[src/rtl/fmac_driver.sv]
// fmac_driver: sequences one SpMV row at a time onto the fmac accumulate
// interface. Element beats pass straight through to the fmac input, done
// acknowledgements are tracked, and at row end the accumulator is read,
// cleared and presented as a single row result. Payload bits are never
// interpreted.
module fmac_driver #(
    parameter int DATA_WIDTH = 32,
    parameter int CNT_WIDTH  = 16
) (
    input  logic                    clk,
    input  logic                    rst,
    input  logic [CNT_WIDTH-1:0]    row_nnz,
    input  logic                    row_valid,
    output logic                    row_ready,
    input  logic [2*DATA_WIDTH-1:0] elem_val,
    input  logic [DATA_WIDTH-1:0]   elem_mult,
    input  logic                    elem_valid,
    output logic                    elem_ready,
    output logic [2*DATA_WIDTH-1:0] mac_val,
    output logic [DATA_WIDTH-1:0]   mac_mult,
    output logic                    mac_in_valid,
    input  logic                    mac_in_ready,
    output logic                    mac_reset,
    input  logic [2*DATA_WIDTH-1:0] mac_acc,
    input  logic                    mac_valid,
    output logic                    mac_ready,
    input  logic                    mac_done,
    output logic [2*DATA_WIDTH-1:0] res_data,
    output logic                    res_valid,
    input  logic                    res_ready,
    output logic                    busy,
    output logic                    err
);

    typedef enum logic [2:0] {
        S_INIT   = 3'd0,
        S_IDLE   = 3'd1,
        S_STREAM = 3'd2,
        S_DRAIN  = 3'd3,
        S_READ   = 3'd4,
        S_CLEAR  = 3'd5,
        S_OUT    = 3'd6
    } state_t;

    state_t                  state_r;
    state_t                  state_next_s;
    logic [CNT_WIDTH-1:0]    remaining_r;
    logic [CNT_WIDTH-1:0]    outstanding_r;
    logic [CNT_WIDTH-1:0]    outstanding_next_s;
    logic                    pulse_r;        // accumulator clear owed this cycle
    logic [2*DATA_WIDTH-1:0] res_data_r;
    logic                    err_r;

    logic                    in_stream_s;
    logic                    accept_s;
    logic                    counting_s;
    logic                    done_s;
    logic                    done_err_s;
    logic                    last_beat_s;
    logic                    row_take_s;
    logic                    err_set_s;

    assign in_stream_s = (state_r == S_STREAM) && !rst;
    assign accept_s    = in_stream_s && elem_valid && mac_in_ready;
    assign counting_s  = (state_r == S_STREAM) || (state_r == S_DRAIN);
    assign done_s      = counting_s && mac_done;
    assign last_beat_s = accept_s && (remaining_r == CNT_WIDTH'(1));
    assign row_take_s  = (state_r == S_IDLE) && row_valid;
    assign err_set_s   = done_err_s ||
                         (mac_done && ((state_r == S_IDLE) || (state_r == S_OUT)));

    // Outstanding-beat bookkeeping: accept and done in one cycle cancel out;
    // a done with nothing in flight is a protocol error.
    always_comb begin
        outstanding_next_s = outstanding_r;
        done_err_s         = 1'b0;
        if (accept_s && !done_s) begin
            outstanding_next_s = outstanding_r + CNT_WIDTH'(1);
        end else if (done_s && !accept_s) begin
            if (outstanding_r == CNT_WIDTH'(0)) begin
                done_err_s = 1'b1;
            end else begin
                outstanding_next_s = outstanding_r - CNT_WIDTH'(1);
            end
        end else begin
            outstanding_next_s = outstanding_r;
        end
    end

    // State register; the clear pulse is re-armed on reset and on READ->CLEAR.
    always_ff @(posedge clk) begin
        if (rst) begin
            state_r <= S_INIT;
            pulse_r <= 1'b1;
        end else begin
            state_r <= state_next_s;
            pulse_r <= (state_r == S_READ) && (state_next_s == S_CLEAR);
        end
    end

    // Next-state logic; DRAIN is skipped when nothing is left in flight.
    always_comb begin
        state_next_s = state_r;
        case (state_r)
            S_INIT: begin
                if (mac_done) state_next_s = S_IDLE;
                else          state_next_s = S_INIT;
            end
            S_IDLE: begin
                if (row_valid) begin
                    if (row_nnz == CNT_WIDTH'(0)) state_next_s = S_OUT;
                    else                          state_next_s = S_STREAM;
                end else begin
                    state_next_s = S_IDLE;
                end
            end
            S_STREAM: begin
                if (last_beat_s) begin
                    if (outstanding_next_s == CNT_WIDTH'(0)) state_next_s = S_READ;
                    else                                     state_next_s = S_DRAIN;
                end else begin
                    state_next_s = S_STREAM;
                end
            end
            S_DRAIN: begin
                if (outstanding_r == CNT_WIDTH'(0)) state_next_s = S_READ;
                else                                state_next_s = S_DRAIN;
            end
            S_READ: begin
                if (mac_valid) state_next_s = S_CLEAR;
                else           state_next_s = S_READ;
            end
            S_CLEAR: begin
                if (mac_done) state_next_s = S_OUT;
                else          state_next_s = S_CLEAR;
            end
            S_OUT: begin
                if (res_ready) state_next_s = S_IDLE;
                else           state_next_s = S_OUT;
            end
            default: state_next_s = S_INIT;
        endcase
    end

    // Output decode; every handshake output is held at its idle value while rst is high.
    always_comb begin
        row_ready    = !rst && (state_r == S_IDLE);
        elem_ready   = in_stream_s && mac_in_ready;
        mac_in_valid = in_stream_s && elem_valid;
        mac_val      = elem_val;
        mac_mult     = elem_mult;
        mac_reset    = pulse_r && !rst;
        mac_ready    = !rst && (state_r == S_READ);
        res_valid    = !rst && (state_r == S_OUT);
        res_data     = rst ? {(2*DATA_WIDTH){1'b0}} : res_data_r;
        busy         = rst || (state_r != S_IDLE);
        err          = err_r && !rst;
    end

    // Beat counters: loaded on descriptor accept, stepped by accepts and dones.
    always_ff @(posedge clk) begin
        if (rst) begin
            remaining_r   <= CNT_WIDTH'(0);
            outstanding_r <= CNT_WIDTH'(0);
        end else if (row_take_s) begin
            remaining_r   <= row_nnz;
            outstanding_r <= CNT_WIDTH'(0);
        end else begin
            remaining_r   <= accept_s ? (remaining_r - CNT_WIDTH'(1)) : remaining_r;
            outstanding_r <= counting_s ? outstanding_next_s : outstanding_r;
        end
    end

    // Result capture and sticky protocol-error flag.
    always_ff @(posedge clk) begin
        if (rst) begin
            res_data_r <= {(2*DATA_WIDTH){1'b0}};
            err_r      <= 1'b0;
        end else begin
            if (row_take_s && (row_nnz == CNT_WIDTH'(0))) begin
                res_data_r <= {(2*DATA_WIDTH){1'b0}};
            end else if ((state_r == S_READ) && mac_valid) begin
                res_data_r <= mac_acc;
            end else begin
                res_data_r <= res_data_r;
            end
            err_r <= err_r || err_set_s;
        end
    end

endmodule

[config.mk]
export PLATFORM = ihp-sg13g2
export DESIGN_NAME = fmac_driver
export DESIGN_NICKNAME = d
export VERILOG_FILES = /design/src/rtl/fmac_driver.sv
export SDC_FILE = /design/constraint.sdc
export NUM_CORES = 1
export LEC_CHECK = 0
export BUFFER_PORTS_ARGS = -buffer_cell sg13g2_buf_2
export CAP_MARGIN = 20
export CORE_MARGIN = 22
export CORE_UTILIZATION = 45
export DETAILED_ROUTE_END_ITERATION = 6
export GPL_ROUTABILITY_DRIVEN = 0
export GPL_TIMING_DRIVEN = 0
export PLACE_DENSITY = 0.77
export SLEW_MARGIN = 20
export SYNTH_ARGS = -nofsm -noshare
export SYNTH_HDL_FRONTEND = slang
export SYNTH_SLANG_ARGS = --single-unit
[constraint.sdc]
create_clock -name clk -period 2.6 [get_ports clk]
set_clock_uncertainty 0.15 [all_clocks]
set_input_delay 0.39 -clock clk [delete_from_list [all_inputs] [get_ports clk]]
set_output_delay 0.39 -clock clk [all_outputs]
set_load 0.02 [all_outputs]
[ihp-sg13g2_excerpts/config.mk]
# Excerpt of ihp-sg13g2/config.mk
# A value set with ?= is a default, which the design's own settings replace.
export DONT_USE_CELLS += \
sg13g2_lgcp_1 \
sg13g2_sighold \
sg13g2_slgcp_1 \
sg13g2_dfrbp_2
export IO_PLACER_V ?= Metal2
export IO_PLACER_H ?= Metal3
export MIN_ROUTING_LAYER    ?= Metal2
export MAX_ROUTING_LAYER    ?= Metal5
[ihp-sg13g2_excerpts/tech.lef]
# Excerpt of ihp-sg13g2/lef/sg13g2_tech.lef
LAYER Metal1
  TYPE ROUTING ;
  DIRECTION HORIZONTAL ;
  PITCH 0.42 ;
  WIDTH 0.16 ;
END Metal1
LAYER Metal2
  TYPE ROUTING ;
  DIRECTION VERTICAL ;
  PITCH 0.48 ;
  WIDTH 0.20 ;
END Metal2
LAYER Metal3
  TYPE ROUTING ;
  DIRECTION HORIZONTAL ;
  PITCH 0.42 ;
  WIDTH 0.20 ;
END Metal3
LAYER Metal4
  TYPE ROUTING ;
  DIRECTION VERTICAL ;
  PITCH 0.48 ;
  WIDTH 0.20 ;
END Metal4
LAYER Metal5
  TYPE ROUTING ;
  DIRECTION HORIZONTAL ;
  PITCH 0.42 ;
  WIDTH 0.20 ;
END Metal5
# Excerpt of ihp-sg13g2/lef/sg13g2_stdcell.lef
SITE CoreSite
  CLASS CORE ;
  SIZE 0.48 BY 3.78 ;
END CoreSite
[ihp-sg13g2_excerpts/setRC.tcl]
# Excerpt of ihp-sg13g2/setRC.tcl
# Resistance in kohm and capacitance in pF, per um of wire. Final timing uses extracted values instead.
set_layer_rc -layer Metal2 -resistance 2.53519E-03 -capacitance 1.69121E-04
set_layer_rc -layer Metal3 -resistance 1.54329E-03 -capacitance 1.82832E-04
set_layer_rc -layer Metal4 -resistance 6.31424E-04 -capacitance 1.66454E-04
set_layer_rc -layer Metal5 -resistance 6.84051E-04 -capacitance 8.57431E-05
set_wire_rc -signal -resistance 2.07259E-03 -capacitance 1.73072E-04
set_wire_rc -clock -resistance 2.48603E-03 -capacitance 1.44812E-04
[ihp-sg13g2_excerpts/cells.lib]
/* An excerpt, not the whole library; the values are those that the flow read. Cells: for some kinds
   of gate, the type with the most instances after synthesis (run 1). Some cells of the worst setup
   path after layout (run 1) are included. Some of that path's arcs have their delay table, in full.
   Of an arc's conditions, only those that set its delay on the path are kept. The other tables are
   samples, cut to their first index points. Other cells, attributes and tables are omitted. */
/* ihp-sg13g2/lib/sg13g2_stdcell_typ_1p20V_25C.lib */
library (sg13g2_stdcell_typ_1p20V_25C) {
  delay_model : table_lookup;
  capacitive_load_unit (1,pf);
  leakage_power_unit : "1pW";
  time_unit : "1ns";
  voltage_unit : "1V";
  nom_temperature : 25;
  nom_voltage : 1.2;
  operating_conditions (sg13g2_stdcell_typ_1p20V_25C) {
    process : 1;
    temperature : 25;
    voltage : 1.2;
  }
  power_lut_template (POWER_7x7ds1) {
    variable_1 : input_transition_time;
    variable_2 : total_output_net_capacitance;
  }
  lu_table_template (TIMING_DELAY_7x7ds1) {
    variable_1 : input_net_transition;
    variable_2 : total_output_net_capacitance;
  }
  power_lut_template (passive_POWER_7x1ds1) {
    variable_1 : input_transition_time;
  }
  cell (sg13g2_a21oi_1) {
    area : 9.072;
    cell_leakage_power : 114.477;
    pin (Y) {
      direction : "output";
      function : "!((A1*A2)+B1)";
      max_capacitance : 0.3;
    }
    pin (A1) {
      direction : "input";
      capacitance : 0.00301392;
    }
    pin (A2) {
      direction : "input";
      capacitance : 0.00304949;
    }
    pin (B1) {
      direction : "input";
      capacitance : 0.00287829;
    }
  }
  cell (sg13g2_a221oi_1) {
    area : 14.5152;
    pin (Y) {
      direction : "output";
      function : "!((A1*A2)+(B1*B2)+C1)";
      max_capacitance : 0.3;
      timing () {
        related_pin : "B1";
        timing_sense : negative_unate;
        timing_type : combinational;
        when : "(A1 * !A2 * B2 * !C1)";
        cell_rise (TIMING_DELAY_7x7ds1) {
          index_1 ("0.0186, 0.0966, 0.174, 0.3294, 0.6408, 1.263, 2.5074");
          index_2 ("0.001, 0.0234, 0.039, 0.0648, 0.108, 0.18, 0.3");
          values ( \
            "0.0954356, 0.296232, 0.433787, 0.660945, 1.04095, 1.67418, 2.72955", \
            "0.122105, 0.32595, 0.464102, 0.691878, 1.0722, 1.70558, 2.76193", \
            "0.141586, 0.351917, 0.490416, 0.718543, 1.0994, 1.73289, 2.78956", \
            "0.169938, 0.40228, 0.54362, 0.772564, 1.15366, 1.78748, 2.84372", \
            "0.207464, 0.48954, 0.64349, 0.881386, 1.26593, 1.90095, 2.95675", \
            "0.254606, 0.618826, 0.801697, 1.06937, 1.4767, 2.12261, 3.17955", \
            "0.323366, 0.80188, 1.03714, 1.36095, 1.83484, 2.5348, 3.6255" \
          );
        }
      }
    }
    pin (A1) {
      direction : "input";
      capacitance : 0.00296655;
    }
    pin (A2) {
      direction : "input";
      capacitance : 0.00300247;
    }
    pin (B1) {
      direction : "input";
      capacitance : 0.00292453;
    }
    pin (B2) {
      direction : "input";
      capacitance : 0.00302059;
    }
    pin (C1) {
      direction : "input";
      capacitance : 0.0028559;
    }
  }
  cell (sg13g2_buf_1) {
    area : 7.2576;
    cell_leakage_power : 110.317;
    pin (X) {
      direction : "output";
      function : "A";
      max_capacitance : 0.3;
    }
    pin (A) {
      direction : "input";
      capacitance : 0.00226339;
    }
  }
  cell (sg13g2_buf_4) {
    area : 14.5152;
    pin (X) {
      direction : "output";
      function : "A";
      max_capacitance : 1.2;
      timing () {
        related_pin : "A";
        timing_sense : positive_unate;
        timing_type : combinational;
        cell_fall (TIMING_DELAY_7x7ds1) {
          index_1 ("0.0186, 0.0966, 0.174, 0.3294, 0.6408, 1.263, 2.5074");
          index_2 ("0.001, 0.0936, 0.156, 0.2592, 0.432, 0.72, 1.2");
          values ( \
            "0.0624446, 0.126646, 0.162059, 0.219971, 0.3164, 0.47678, 0.744084", \
            "0.0998451, 0.165055, 0.200625, 0.258456, 0.354944, 0.515315, 0.782426", \
            "0.124525, 0.191821, 0.227359, 0.285247, 0.381483, 0.541902, 0.809068", \
            "0.159644, 0.231784, 0.267445, 0.325087, 0.421314, 0.581694, 0.848629", \
            "0.206049, 0.287523, 0.324136, 0.381138, 0.476863, 0.636349, 0.903047", \
            "0.260422, 0.356317, 0.393672, 0.451581, 0.546171, 0.704788, 0.970741", \
            "0.316414, 0.433542, 0.476436, 0.536923, 0.632485, 0.792146, 1.05667" \
          );
        }
      }
    }
    pin (A) {
      direction : "input";
      capacitance : 0.00370215;
    }
  }
  cell (sg13g2_dfrbpq_1) {
    area : 48.9888;
    cell_leakage_power : 510.516;
    pin (Q) {
      direction : "output";
      function : "IQ";
      max_capacitance : 0.3;
    }
    pin (CLK) {
      direction : "input";
      capacitance : 0.00276968;
      internal_power () {
        rise_power (passive_POWER_7x1ds1) {
          index_1 ("0.0186, 0.0966");
          values ( \
            "0.0110468, 0.0106605" \
          );
        }
      }
    }
    pin (D) {
      direction : "input";
      capacitance : 0.00141962;
    }
    pin (RESET_B) {
      direction : "input";
      capacitance : 0.00508666;
    }
    ff (IQ,IQN) {
      clear : "RESET_B'";
      clocked_on : "CLK";
      next_state : "D";
    }
  }
  cell (sg13g2_nand2_1) {
    area : 7.2576;
    cell_leakage_power : 81.2456;
    pin (Y) {
      direction : "output";
      function : "!(A*B)";
      max_capacitance : 0.3;
      internal_power () {
        related_pin : "B";
        rise_power (POWER_7x7ds1) {
          index_1 ("0.0186, 0.0966, 0.174");
          index_2 ("0.001, 0.0234");
          values ( \
            "0.00191815, 0.00206323", \
            "0.00176814, 0.00192937", \
            "0.00188254, 0.00186873" \
          );
        }
      }
    }
    pin (A) {
      direction : "input";
      capacitance : 0.00288593;
    }
    pin (B) {
      direction : "input";
      capacitance : 0.00297812;
    }
  }
  cell (sg13g2_nor2b_1) {
    area : 9.072;
    cell_leakage_power : 130.258;
    pin (Y) {
      direction : "output";
      function : "!(A+!B_N)";
      max_capacitance : 0.3;
    }
    pin (A) {
      direction : "input";
      capacitance : 0.00292348;
    }
    pin (B_N) {
      direction : "input";
      capacitance : 0.00226593;
    }
  }
}
# The excerpt's cells in the synthesized netlist (run 1)
# synth_cell_usage
cell,count,total_area_um2
nand2_1,155,1124.9
buf_1,139,1008.8
dfrbpq_1,101,4947.9
a21oi_1,98,889.1
nor2b_1,73,662.3
buf_4,10,145.2
a221oi_1,5,72.6
types not in the excerpt (31),264,2737.6
total,845,11588.2

# Slew, load and delay along the final worst setup path (run 1)
# Extracted parasitics: loads include the wires, and delays are computed at the effective capacitance, not at the whole load.
# layout_launch
path_type,reg-to-reg
launch_clock_arrival_ns,0.2882
# layout_path_arcs
cell,arc,edges,input_wire_delay_ns,input_slew_ns,fanout,load_cap_pF,arc_delay_ns
dfrbpq_1,CLK->Q,rise->rise,0.0000,0.0288,1,0.0092,0.1852
buf_8,A->X,rise->rise,0.0000,0.0472,7,0.0290,0.0806
nand2b_1,B->Y,rise->fall,0.0006,0.0283,1,0.0054,0.0596
buf_4,A->X,fall->fall,0.0000,0.0453,2,0.0122,0.0830
buf_1,A->X,fall->fall,0.0001,0.0250,8,0.0420,0.1519
nor4_1,B->Y,fall->rise,0.0003,0.1345,2,0.0162,0.3276
buf_2,A->X,rise->rise,0.0003,0.3209,3,0.0124,0.1700
buf_1,A->X,rise->rise,0.0001,0.0475,8,0.0490,0.1982
a22oi_1,A1->Y,rise->fall,0.0012,0.2042,1,0.0070,0.1362
a221oi_1,B1->Y,fall->rise,0.0001,0.0942,1,0.0068,0.1737
nand4_1,B->Y,rise->fall,0.0001,0.1513,2,0.0128,0.2111
nor4_1,C->Y,fall->rise,0.0002,0.1783,1,0.0154,0.3178
o21ai_1,A1->Y,rise->fall,0.0004,0.3121,1,0.0027,0.1196
# layout_path_end
arrival_ns,2.5061
t_required_ns,2.6120
setup_slack_ns,0.1059

==> flow_summary.ini, run 1 <==
[drt]
drtIter0Drc = 381
drt_wl_total_um = 34600
drtPass1Iterations = 5
ant_nets = 0
wl_per_cell_um = 27.2
vias = 6770
drc = 0
vias_per_cell = 5.33

[floorplanning]
dieArea_um2 = 41800
die_w_um = 204
tap_cells = 0
core-area_um2 = 25500
num_io_pins = 352
fp.dieH_um = 204
placementRows = 42
start_util = 0.455

[status]
violations = fanout limit
status = finished with violations

[final_layout]
final_cells = 1271
final_nets = 1446
layout-drive-gt1-share = 0.239
areaGrowthSynthToFinish_pct = 35.9
fin_area_um2 = 15700
insertedDiodeCount = 0

[min_path]
hold_class = input pin to flop
holdCritStartpoint = mac_acc[20]
min_path_cells = 3
min_to = res_data_r[20]

[timing]
post-route-period-util = 0.959
rsz0062_at_grt = no
slew-limit-headroom = 0.872
fmax_mhz = 401
period_minus_slack_ps = 2490
setup_viol_count_final = 0
fanout_violations = 1
worst_pin_slew_ps = 321
fin_setup_tns_ps = 0
hold_viol = 0
drv_slew = 0

[grt]
grt_pass1_wl_um = 50200
grt_antenna_before_repair = 0
track_usage = 0.107
grt_start_max_net_pins = 17
grt_pass1_vias = 6915
grt_remaining_overflow = 0

[power_and_ir_drop]
p_leak_nw = 691
peakVddDrop_mv = 4.93
p_per_area_nw_per_um2 = 261

[setup_path]
cp_max_fo = 8
critPathRequiredTime_ps = 2610
worstRegToRegCells = 12
r2r_setup_slack_ps = 110
arrival_ps = 2510
timing.rr.end = state_r[0]
rr_startpoint = state_r[1]
end_kind = flop
crit_type = flop to flop
critical_path.startpoint_type = flop

[clocking]
cts_buffers = 17
cts_tree = done
cts_buffer_depth = 2
hold_buffers = 0
cts-resized-gates = 0
cts.htree.levels = 4
clock_latency_ps = 290
clkSlewWorstSetupHoldPaths_ps = 30
clkSinkCount = 101
cts_setup_buffers = 0
cts-root-buf = buf_8

[logic_synthesis]
yosys_register_bits = 101
syn_inst = 845
syn_avg_cell_area_um2 = 13.7
yosys_warnings = 1
ys_seq_area_frac = 0.427
synthDistinctLibCells = 38
synth.cell_area_um2 = 11600

[place]
hpwl_um = 29200
place_inst = 1243
port_buffers = 254
post_dp_cell_area_um2 = 14900

[run]
drv_cap = 0
==> per-stage QoR <==
stage	utilization	hold slack (ps)	setup slack (ps)	power, mW
floorplan	-	126	568	2.51
global placement	0.574	134	308	2.69
detailed placement	0.587	135	140	2.71
CTS	0.619	91.6	208	4.13
global route	0.619	85.5	3.98	4.23
finish	0.619	115	106	4.11
==> per-layer routing <==
layer / track usage / wire length [µm]
Metal2: 0.272 / 19000
Metal3: 0.164 / 14200
Metal4: 0.00681 / 1300
Metal5: 0 / 72
==> how the worst max path moves through the flow <==
| stage | from | end | slack, ps |
|---|---|---|---|
| 3_3_place_gp | rst | state_r[1] | 310 |
| 5_1_grt | state_r[1] | state_r[0] | 4 |
| 6_report | state_r[1] | state_r[0] | 110 |
| 3_5_place_dp | rst | state_r[0] | 140 |
| 2_1_floorplan | rst | state_r[1] | 570 |
| 4_1_cts | state_r[1] | state_r[0] | 210 |
==> kinds of logic after synthesis <==
kind of cell           Yosys count  synth area share
AO/OA/AOI/OAI                  144             0.119
XOR/XNOR                        10            0.0125
buffers and inverters          178             0.122
flip-flops                     101             0.427
multiplexers                     8            0.0127
other                            1          0.000626
AND/OR/NAND/NOR                403             0.306
==> cell usage after synthesis, drive strengths merged <==
| cell | number | share of area |
|---|---|---|
| tiehi | 1 | 0.00063 |
| and3 | 3 | 0.0033 |
| a221oi | 5 | 0.0063 |
| nor2b | 74 | 0.058 |
| o21ai | 24 | 0.019 |
| nor4 | 17 | 0.021 |
| or3 | 4 | 0.0044 |
| and4 | 3 | 0.0038 |
| buf | 156 | 0.11 |
| or4 | 6 | 0.0075 |
| and2 | 15 | 0.012 |
| nand4 | 11 | 0.010 |
| a22oi | 9 | 0.0084 |
| nand3b | 5 | 0.0055 |
| a21o | 7 | 0.0077 |
| nor2 | 43 | 0.028 |
| or2 | 12 | 0.0094 |
| inv | 22 | 0.010 |
| mux2 | 8 | 0.013 |
| nand2 | 155 | 0.097 |
| xor2 | 2 | 0.0025 |
| a21oi | 99 | 0.078 |
| nor3 | 31 | 0.027 |
| nand3 | 17 | 0.013 |
| dfrbpq | 101 | 0.43 |
| nand2b | 7 | 0.0055 |
| xnor2 | 8 | 0.010 |
==> sequential cells by signal, indices dropped and copies added (netlist names) <==
register       count
pulse_r            1
err_r              1
state_r            3
res_data_r        64
remaining_r       16
outstanding_r     16
==> layout by cell type, fill, tap and decap left out, drive strengths merged, types with 7 or more instances in the layout <==
master  instances
a21o            7
a21oi          99
a22oi           9
and2           15
buf           471
dfrbpq        101
inv            33
mux2            8
nand2         155
nand2b          7
nand3          17
nand4          11
nor2           43
nor2b          74
nor3           31
nor4           17
o21ai          24
or2            12
tiehi         101
xnor2           8
==> final cells by class <==
cell class              count  area [µm²]
clock buffers              17         749
plain buffers             156        1300
inverters                  22         120
multi-input cells         565        5220
flip-flops and latches    101        4950
fillers                  1395        9710
clock inverters            11        59.9
tie cells                 101         733
repair buffers            298        2620
==> critical path: stages (launching register included) <==
cell	delay, ps
dfrbpq_1	190
buf_8	80
nand2b_1	60
buf_4	80
buf_1	150
nor4_1	330
buf_2	170
buf_1	200
a22oi_1	140
a221oi_1	170
nand4_1	210
nor4_1	320
o21ai_1	120
==> power by group <==
group / switching (mW) / internal, mW / total [mW]
sequential: 0.0226 / 2.17 / 2.19
combinational: 0.300 / 0.213 / 0.513
clock: 0.479 / 0.933 / 1.41
total: 0.802 / 3.31 / 4.11
Power figures use the tool's default switching activity.
==> run 2: changes to the inputs <==
--- a/config.mk
+++ b/config.mk
@@ -5,6 +5,7 @@
 export SDC_FILE = /design/constraint.sdc
 export NUM_CORES = 1
 export LEC_CHECK = 0
+export ABC_AREA = 1
 export BUFFER_PORTS_ARGS = -buffer_cell sg13g2_buf_2
 export CAP_MARGIN = 20
 export CORE_MARGIN = 22
@@ -12,7 +13,7 @@
 export DETAILED_ROUTE_END_ITERATION = 6
 export GPL_ROUTABILITY_DRIVEN = 0
 export GPL_TIMING_DRIVEN = 0
-export PLACE_DENSITY = 0.77
+export PLACE_DENSITY = 0.78
 export SLEW_MARGIN = 20
 export SYNTH_ARGS = -nofsm -noshare
 export SYNTH_HDL_FRONTEND = slang
==> run 2 against run 1 <==
Against the previous run:
- the run still ends with fanout limit unresolved
- cell count rose by 0.87%
- sequential cell count did not move
- sequential share of layout area rose by 0.28 points
- maximum frequency rose by 3.0%
- synthesized cell count rose by 0.83%
- global-route usage fell by 0.13 points
- via count fell by 4.2%
- combinational power rose by 13%
- cell area fell by 0.88%
- critical endpoint is now state_r[1]
==> flow_summary.ini, run 2 <==
[final_layout]
largest_reg_flops = 64
final_cell_mix = buf_2, buf_1, nor2b_1
layout-drive-gt1-share = 0.265
largest_register = res_data_r
layout_commonest_cell = buf_2
largestRegisters = res_data_r (64), outstanding_r (16), remaining_r (16)
fin_area_um2 = 15600
insertedDiodeCount = 0
final_nets = 1457
areaGrowthSynthToFinish_pct = 36.8

[clocking]
cts_buffer_depth = 2
cts_tree = done
clkSlewWorstSetupHoldPaths_ps = 30
clock_latency_ps = 300
cts_buffers = 17
clkSinkCount = 101
cts.htree.levels = 4
cts-root-buf = buf_8
hold_buffers = 0

[grt]
grt_antenna_before_repair = 0
grt_pass1_vias = 6668
grt_remaining_overflow = 0
track_usage = 0.106
grt_start_max_net_pins = 17
grt_pass1_wl_um = 48800

[logic_synthesis]
yosys_warnings = 1
yosys_register_bits = 101
synth_comb_area_leader = simple AND/OR/NAND/NOR gates
synth_compound_area_frac = 0.112
ys_seq_area_frac = 0.433
yosysMostFrequentCell = nor2b_1
synth.cell_area_um2 = 11400
synth.area.mux_share = 0
ys_top_cells_by_count = nor2b_1, buf_1, nor2_1
synthFlopType = dfrbpq_1
yosys.area_share.simple = 0.320
synthXorXnorAreaFrac = 0.00890
syn_inst = 852
synth_top_area_cell = dfrbpq_1
yosysTopAreaCellShare = 0.433
syn_avg_cell_area_um2 = 13.4
ys_top_cells_by_area = dfrbpq_1, nor2b_1, buf_1, a21oi_1, nor2_1
synthDistinctLibCells = 31

[drt]
vias_per_cell = 5.06
drc = 0
ant_nets = 0
drtIter0Drc = 357
wl_per_cell_um = 26.1
vias = 6487
drtPass1Iterations = 5
drt_wl_total_um = 33500

[setup_path]
max_stage_delay_ps = 140
critPathRequiredTime_ps = 2620
arrival_ps = 2440
worstRegToRegCells = 23
critical_path.startpoint_type = input pin
crit_slowest_cell = nor2_1
crit_type = input pin to flop
timing.critical_path.mode_cell = buf_1
cp_num_buf_inv = 11
end_kind = flop
rr_startpoint = state_r[1]
r2r_setup_slack_ps = 190
cp_max_fo = 8
timing.rr.end = state_r[1]
critPathTopFamily = simple AND/OR/NAND/NOR gates
cp_cell_sequence = buf_4 > inv_2 > buf_2 > nand4_1 > buf_1 > buf_1 > buf_1 > buf_1 > buf_1 > buf_1 > nand2_2 > nor2_1 > nor2_2 > buf_8 > buf_2 > nand2_2 > nand2_2 > nor2_2 > nand2_2 > nor3_2 > nor2b_2 > nand3_1 > nand2_1 > a21oi_2

[floorplanning]
fp.dieH_um = 203
tap_cells = 0
placementRows = 41
dieArea_um2 = 41300
num_io_pins = 352
core-area_um2 = 24600
start_util = 0.464
die_w_um = 203

[timing]
fin_setup_tns_ps = 0
worst_pin_slew_ps = 253
hold_viol = 0
period_minus_slack_ps = 2420
fmax_mhz = 413
whs_ps = 156
post-route-period-util = 0.931
drv_slew = 0
setup_viol_count_final = 0
fanout_violations = 1
slew-limit-headroom = 0.899

[min_path]
min_path_cells = 2
holdCritStartpoint = res_data_r[56]
min_to = res_data_r[56]
hold_class = flop to flop

[power_and_ir_drop]
peakVddDrop_mv = 4.29
p_leak_nw = 637
p_per_area_nw_per_um2 = 267

[status]
status = finished with violations
violations = fanout limit

[place]
post_dp_cell_area_um2 = 14700
port_buffers = 254
hpwl_um = 28700

[run]
drv_cap = 0
[run 2: cell count changes in the layout (fill, tap and decap cells not counted), moves of 14 or more]
| cell | before | now |
|---|---|---|
| and2_1 | 14 | 0 |
| nor3_1 | 26 | 11 |
| nand2_2 | 0 | 19 |
| nand2_1 | 155 | 64 |
| inv_1 | 33 | 58 |
| nor2b_1 | 73 | 133 |
| nor2_1 | 41 | 104 |
[run 2: cell families after synthesis]
family / Yosys count
AND/OR/NAND/NOR: 414
buffers and inverters: 194
AO/OA/AOI/OAI: 135
flip-flops: 101
XOR/XNOR: 7
other: 1
[run 2: worst reg2reg max path, delay by kind of cell, from the launching register on]
| family | cells | stage delay, ps |
|---|---|---|
| compound gates | 1 | 50 |
| buf+inv | 9 | 710 |
| flops | 1 | 240 |
| simple gates | 13 | 1150 |
[run 2: power by group]
group | switching [mW] | internal [mW] | total (mW)
Clock | 0.470 | 0.934 | 1.40
Combinational | 0.337 | 0.240 | 0.578
Sequential | 0.0224 | 2.16 | 2.18
Total | 0.830 | 3.33 | 4.16
[run 2: worst max-delay path by stage]
stage / from / end / slack [ps] / depth (start not counted)
detailed placement: rst / state_r[1] / -230 / 19
finish: rst / state_r[1] / 180 / 24
global route: state_r[1] / state_r[0] / -7 / 24
global placement: rst / state_r[1] / 300 / 16
floorplan: rst / state_r[1] / 650 / 16
CTS: state_r[1] / state_r[1] / 60 / 18
[run 2: stage by stage]
stage	power, mW	setup slack (ps)	util	instances
2_1_floorplan	2.57	645	-	952
3_3_place_gp	2.75	299	0.587	1206
3_5_place_dp	2.77	-227	0.598	1245
4_1_cts	4.19	60.7	0.631	1273
5_1_grt	4.31	-6.88	0.634	1282
6_report	4.16	178	0.634	1282
[run 2: area by class of cell]
cell class,instances,area [µm²]
timing repair buffer,302,2660
sequential,101,4950
fill,1386,9010
buffer,140,1110
clock inverter,11,59.9
clock buffer,17,749
inverter,54,318
tie,101,733
multi-input combinational,556,5030
[run 2: repair_timing]
action                     in CTS  in global routing
setup buffers                   0                  9
gates resized for setup         0                  4
setup endpoints to repair       0                  3
[run 2: layer usage]
metal / vias to the layer above / GRT usage / wire length, µm
Metal4: 0 / 0.00117 / 773
Metal5: - / 0 / 0
Metal2: 2868 / 0.276 / 19000
Metal1: 3494 / - / -
Metal3: 125 / 0.161 / 13700
==> run 3: changes to the inputs <==
--- a/config.mk
+++ b/config.mk
@@ -9,11 +9,12 @@
 export BUFFER_PORTS_ARGS = -buffer_cell sg13g2_buf_2
 export CAP_MARGIN = 20
 export CORE_MARGIN = 22
-export CORE_UTILIZATION = 45
+export CORE_UTILIZATION = 48
 export DETAILED_ROUTE_END_ITERATION = 6
 export GPL_ROUTABILITY_DRIVEN = 0
 export GPL_TIMING_DRIVEN = 0
-export PLACE_DENSITY = 0.78
+export PLACE_DENSITY = 0.82
+export SKIP_CTS_REPAIR_TIMING = 1
 export SLEW_MARGIN = 20
 export SYNTH_ARGS = -nofsm -noshare
 export SYNTH_HDL_FRONTEND = slang
==> constraint.sdc (replaced) <==
create_clock -name clk -period 2.3 [get_ports clk]
set_clock_uncertainty 0.15 [all_clocks]
set_input_delay 0.345 -clock clk [delete_from_list [all_inputs] [get_ports clk]]
set_output_delay 0.345 -clock clk [all_outputs]
set_load 0.02 [all_outputs]
==> run 3 against run 2 <==
Against the previous run:
- the flow still finishes with violations (fanout limit)
- die area fell by 4.9%
- combinational power rose by 14%
- global-route usage is 0.49 points higher
- sequential power is 13% higher
- via count grew 2.0%
- power rose by 13%
- clock-buffer cell count unchanged
- cell count grew 0.16%
- largest cell class unchanged
==> flow_summary.ini, run 3 (synthesis gave the netlist of run 2 again) <==
[grt]
grt_antenna_before_repair = 0
track_usage = 0.111
grt_pass1_wl_um = 48800
grt_start_max_net_pins = 17
grt_pass1_vias = 6621
grt_remaining_overflow = 0

[power_and_ir_drop]
combPwrFrac = 0.140
p_leak_nw = 566
switching_share = 0.200
internal_power_mw = 3.77
p_per_area_nw_per_um2 = 301
p_sw_mw = 0.942
seqPwrFrac = 0.523
peakVddDrop_mv = 9.72
clkPwrFrac = 0.337

[final_layout]
layout_commonest_cell = buf_2
largestRegisters = res_data_r (64), outstanding_r (16), remaining_r (16)
largest_reg_flops = 64
final_nets = 1459
fill_cells = 1237
areaGrowthSynthToFinish_pct = 37.2
largest_register = res_data_r
insertedDiodeCount = 0
layout-drive-gt1-share = 0.269
final_cell_mix = buf_2, buf_1, nor2b_1
final_cells = 1284
fin_area_um2 = 15700

[clocking]
cts_buffer_depth = 2
cts_buffers = 17
cts_tree = done
clkSinkCount = 101
cts-root-buf = buf_8
clock_latency_ps = 290
clkSlewWorstSetupHoldPaths_ps = 30
cts.htree.levels = 4

[place]
place_inst = 1244
hpwl_um = 28500
post_dp_cell_area_um2 = 14700
dp_worst_setup_slack_ps = -569
port_buffers = 254

[timing]
slew-limit-headroom = 0.891
rsz0062_at_grt = yes
drv_slew = 0
post-route-period-util = 0.941
whs_ps = 128
fmax_mhz = 462
hold_viol = 0
fanout_violations = 1
worst_pin_slew_ps = 274
period_minus_slack_ps = 2170
setup_slack_ps = 135
setup_viol_count_final = 0

[setup_path]
rr_startpoint = state_r[1]
end_kind = flop
crit_type = flop to flop
worstRegToRegCells = 19
crit_slowest_cell = dfrbpq_2
r2r_setup_slack_ps = 130
arrival_ps = 2180
timing.critical_path.mode_cell = nor2_2
max_stage_delay_ps = 210
cp_num_buf_inv = 6
critical_path.startpoint_type = flop
critPathRequiredTime_ps = 2320
cp-startpoint = state_r[1]
critPathTopFamily = simple AND/OR/NAND/NOR gates
timing.rr.end = state_r[1]
cp_cell_sequence = inv_8 > nor3_2 > nand4_1 > buf_2 > buf_4 > buf_4 > nor2_2 > nor2_2 > buf_8 > buf_4 > a21oi_2 > nor2b_2 > nand2_2 > nor2_2 > nand2_1 > nor2_2 > nand3_1 > nand2_1 > a21oi_2
crit_end = state_r[1]
worst-path-stages = 19
cp_max_fo = 8

[drt]
drt_wl_total_um = 33500
ant_nets = 0
drc = 0
wl_per_cell_um = 26.1
vias_per_cell = 5.15
drtPass1Iterations = 5
drtIter0Drc = 383
vias = 6614

[floorplanning]
dieArea_um2 = 39300
num_io_pins = 352
start_util = 0.490
tap_cells = 0
die_w_um = 198
core-area_um2 = 23300
placementRows = 40
fp.dieH_um = 198

[min_path]
hold_class = input pin to flop

[status]
status = finished with violations
violations = fanout limit

[run]
drv_cap = 0
## run 3: cell count changes in the layout (fill, tap and decap cells not counted), moves of 2 or more
cell	before	now
buf_2	260	258
buf_4	7	11
dfrbpq_1	101	99
dfrbpq_2	0	2
## run 3: layout make-up
cell class,instances,area [µm²],area share
Multi-Input combinational cell,556,5030,0.322
Sequential cell,101,4950,0.316
Timing Repair Buffer,304,2700,0.172
Buffer,140,1110,0.0709
Clock buffer,17,749,0.0479
Tie cell,101,733,0.0468
Inverter,54,319,0.0204
Clock inverter,11,59.9,0.00382
## run 3: metrics by stage
| stage | power, mW | setup TNS (ps) | utilization |
|---|---|---|---|
| after floorplan | 2.91 | 0 | - |
| after global placement | 3.11 | 0 | 0.620 |
| after detailed placement | 3.13 | -3860 | 0.632 |
| after global routing | 4.86 | -50.5 | 0.672 |
| final | 4.71 | 0 | 0.672 |
| after CTS | 4.72 | -796 | 0.667 |
## run 3: worst register-to-register path: stages (launching register included)
cell and delay [ps]:
dfrbpq_2 210, inv_8 40, nor3_2 120, nand4_1 130, buf_2 110, buf_4 80, buf_4 100, nor2_2 130
nor2_2 90, buf_8 90, buf_4 100, a21oi_2 90, nor2b_2 130, nand2_2 60, nor2_2 50, nand2_1 60
nor2_2 80, nand3_1 110, nand2_1 60, a21oi_2 50
## run 3: power by group through the flow
stage               clock network [mW]  logic, mW  registers, mW
finish                            1.59      0.660           2.47
global route                      1.67      0.721           2.47
CTS                               1.61      0.645           2.47
detailed placement                   0      0.638           2.49
global placement                     0      0.617           2.49
floorplan                            0      0.424           2.48
## run 3: per-layer routing
metal,up-vias,wire length [µm],GRT usage
Metal1,3489,-,-
Metal2,2957,19200,0.295
Metal3,168,13300,0.162
Metal4,0,1030,0.00284
Metal5,-,0,0
## run 3: how the worst min path moves through the flow
| stage | from | end | cells past startpoint |
|---|---|---|---|
| 6_report | row_nnz[6] | remaining_r[6] | 3 |
| 4_1_cts | mac_acc[27] | res_data_r[27] | 4 |
| 3_3_place_gp | res_data_r[50] | res_data_r[50] | 2 |
| 3_5_place_dp | res_data_r[17] | res_data_r[17] | 2 |
| 5_1_grt | mac_acc[27] | res_data_r[27] | 4 |
| 2_1_floorplan | remaining_r[10] | remaining_r[10] | 2 |
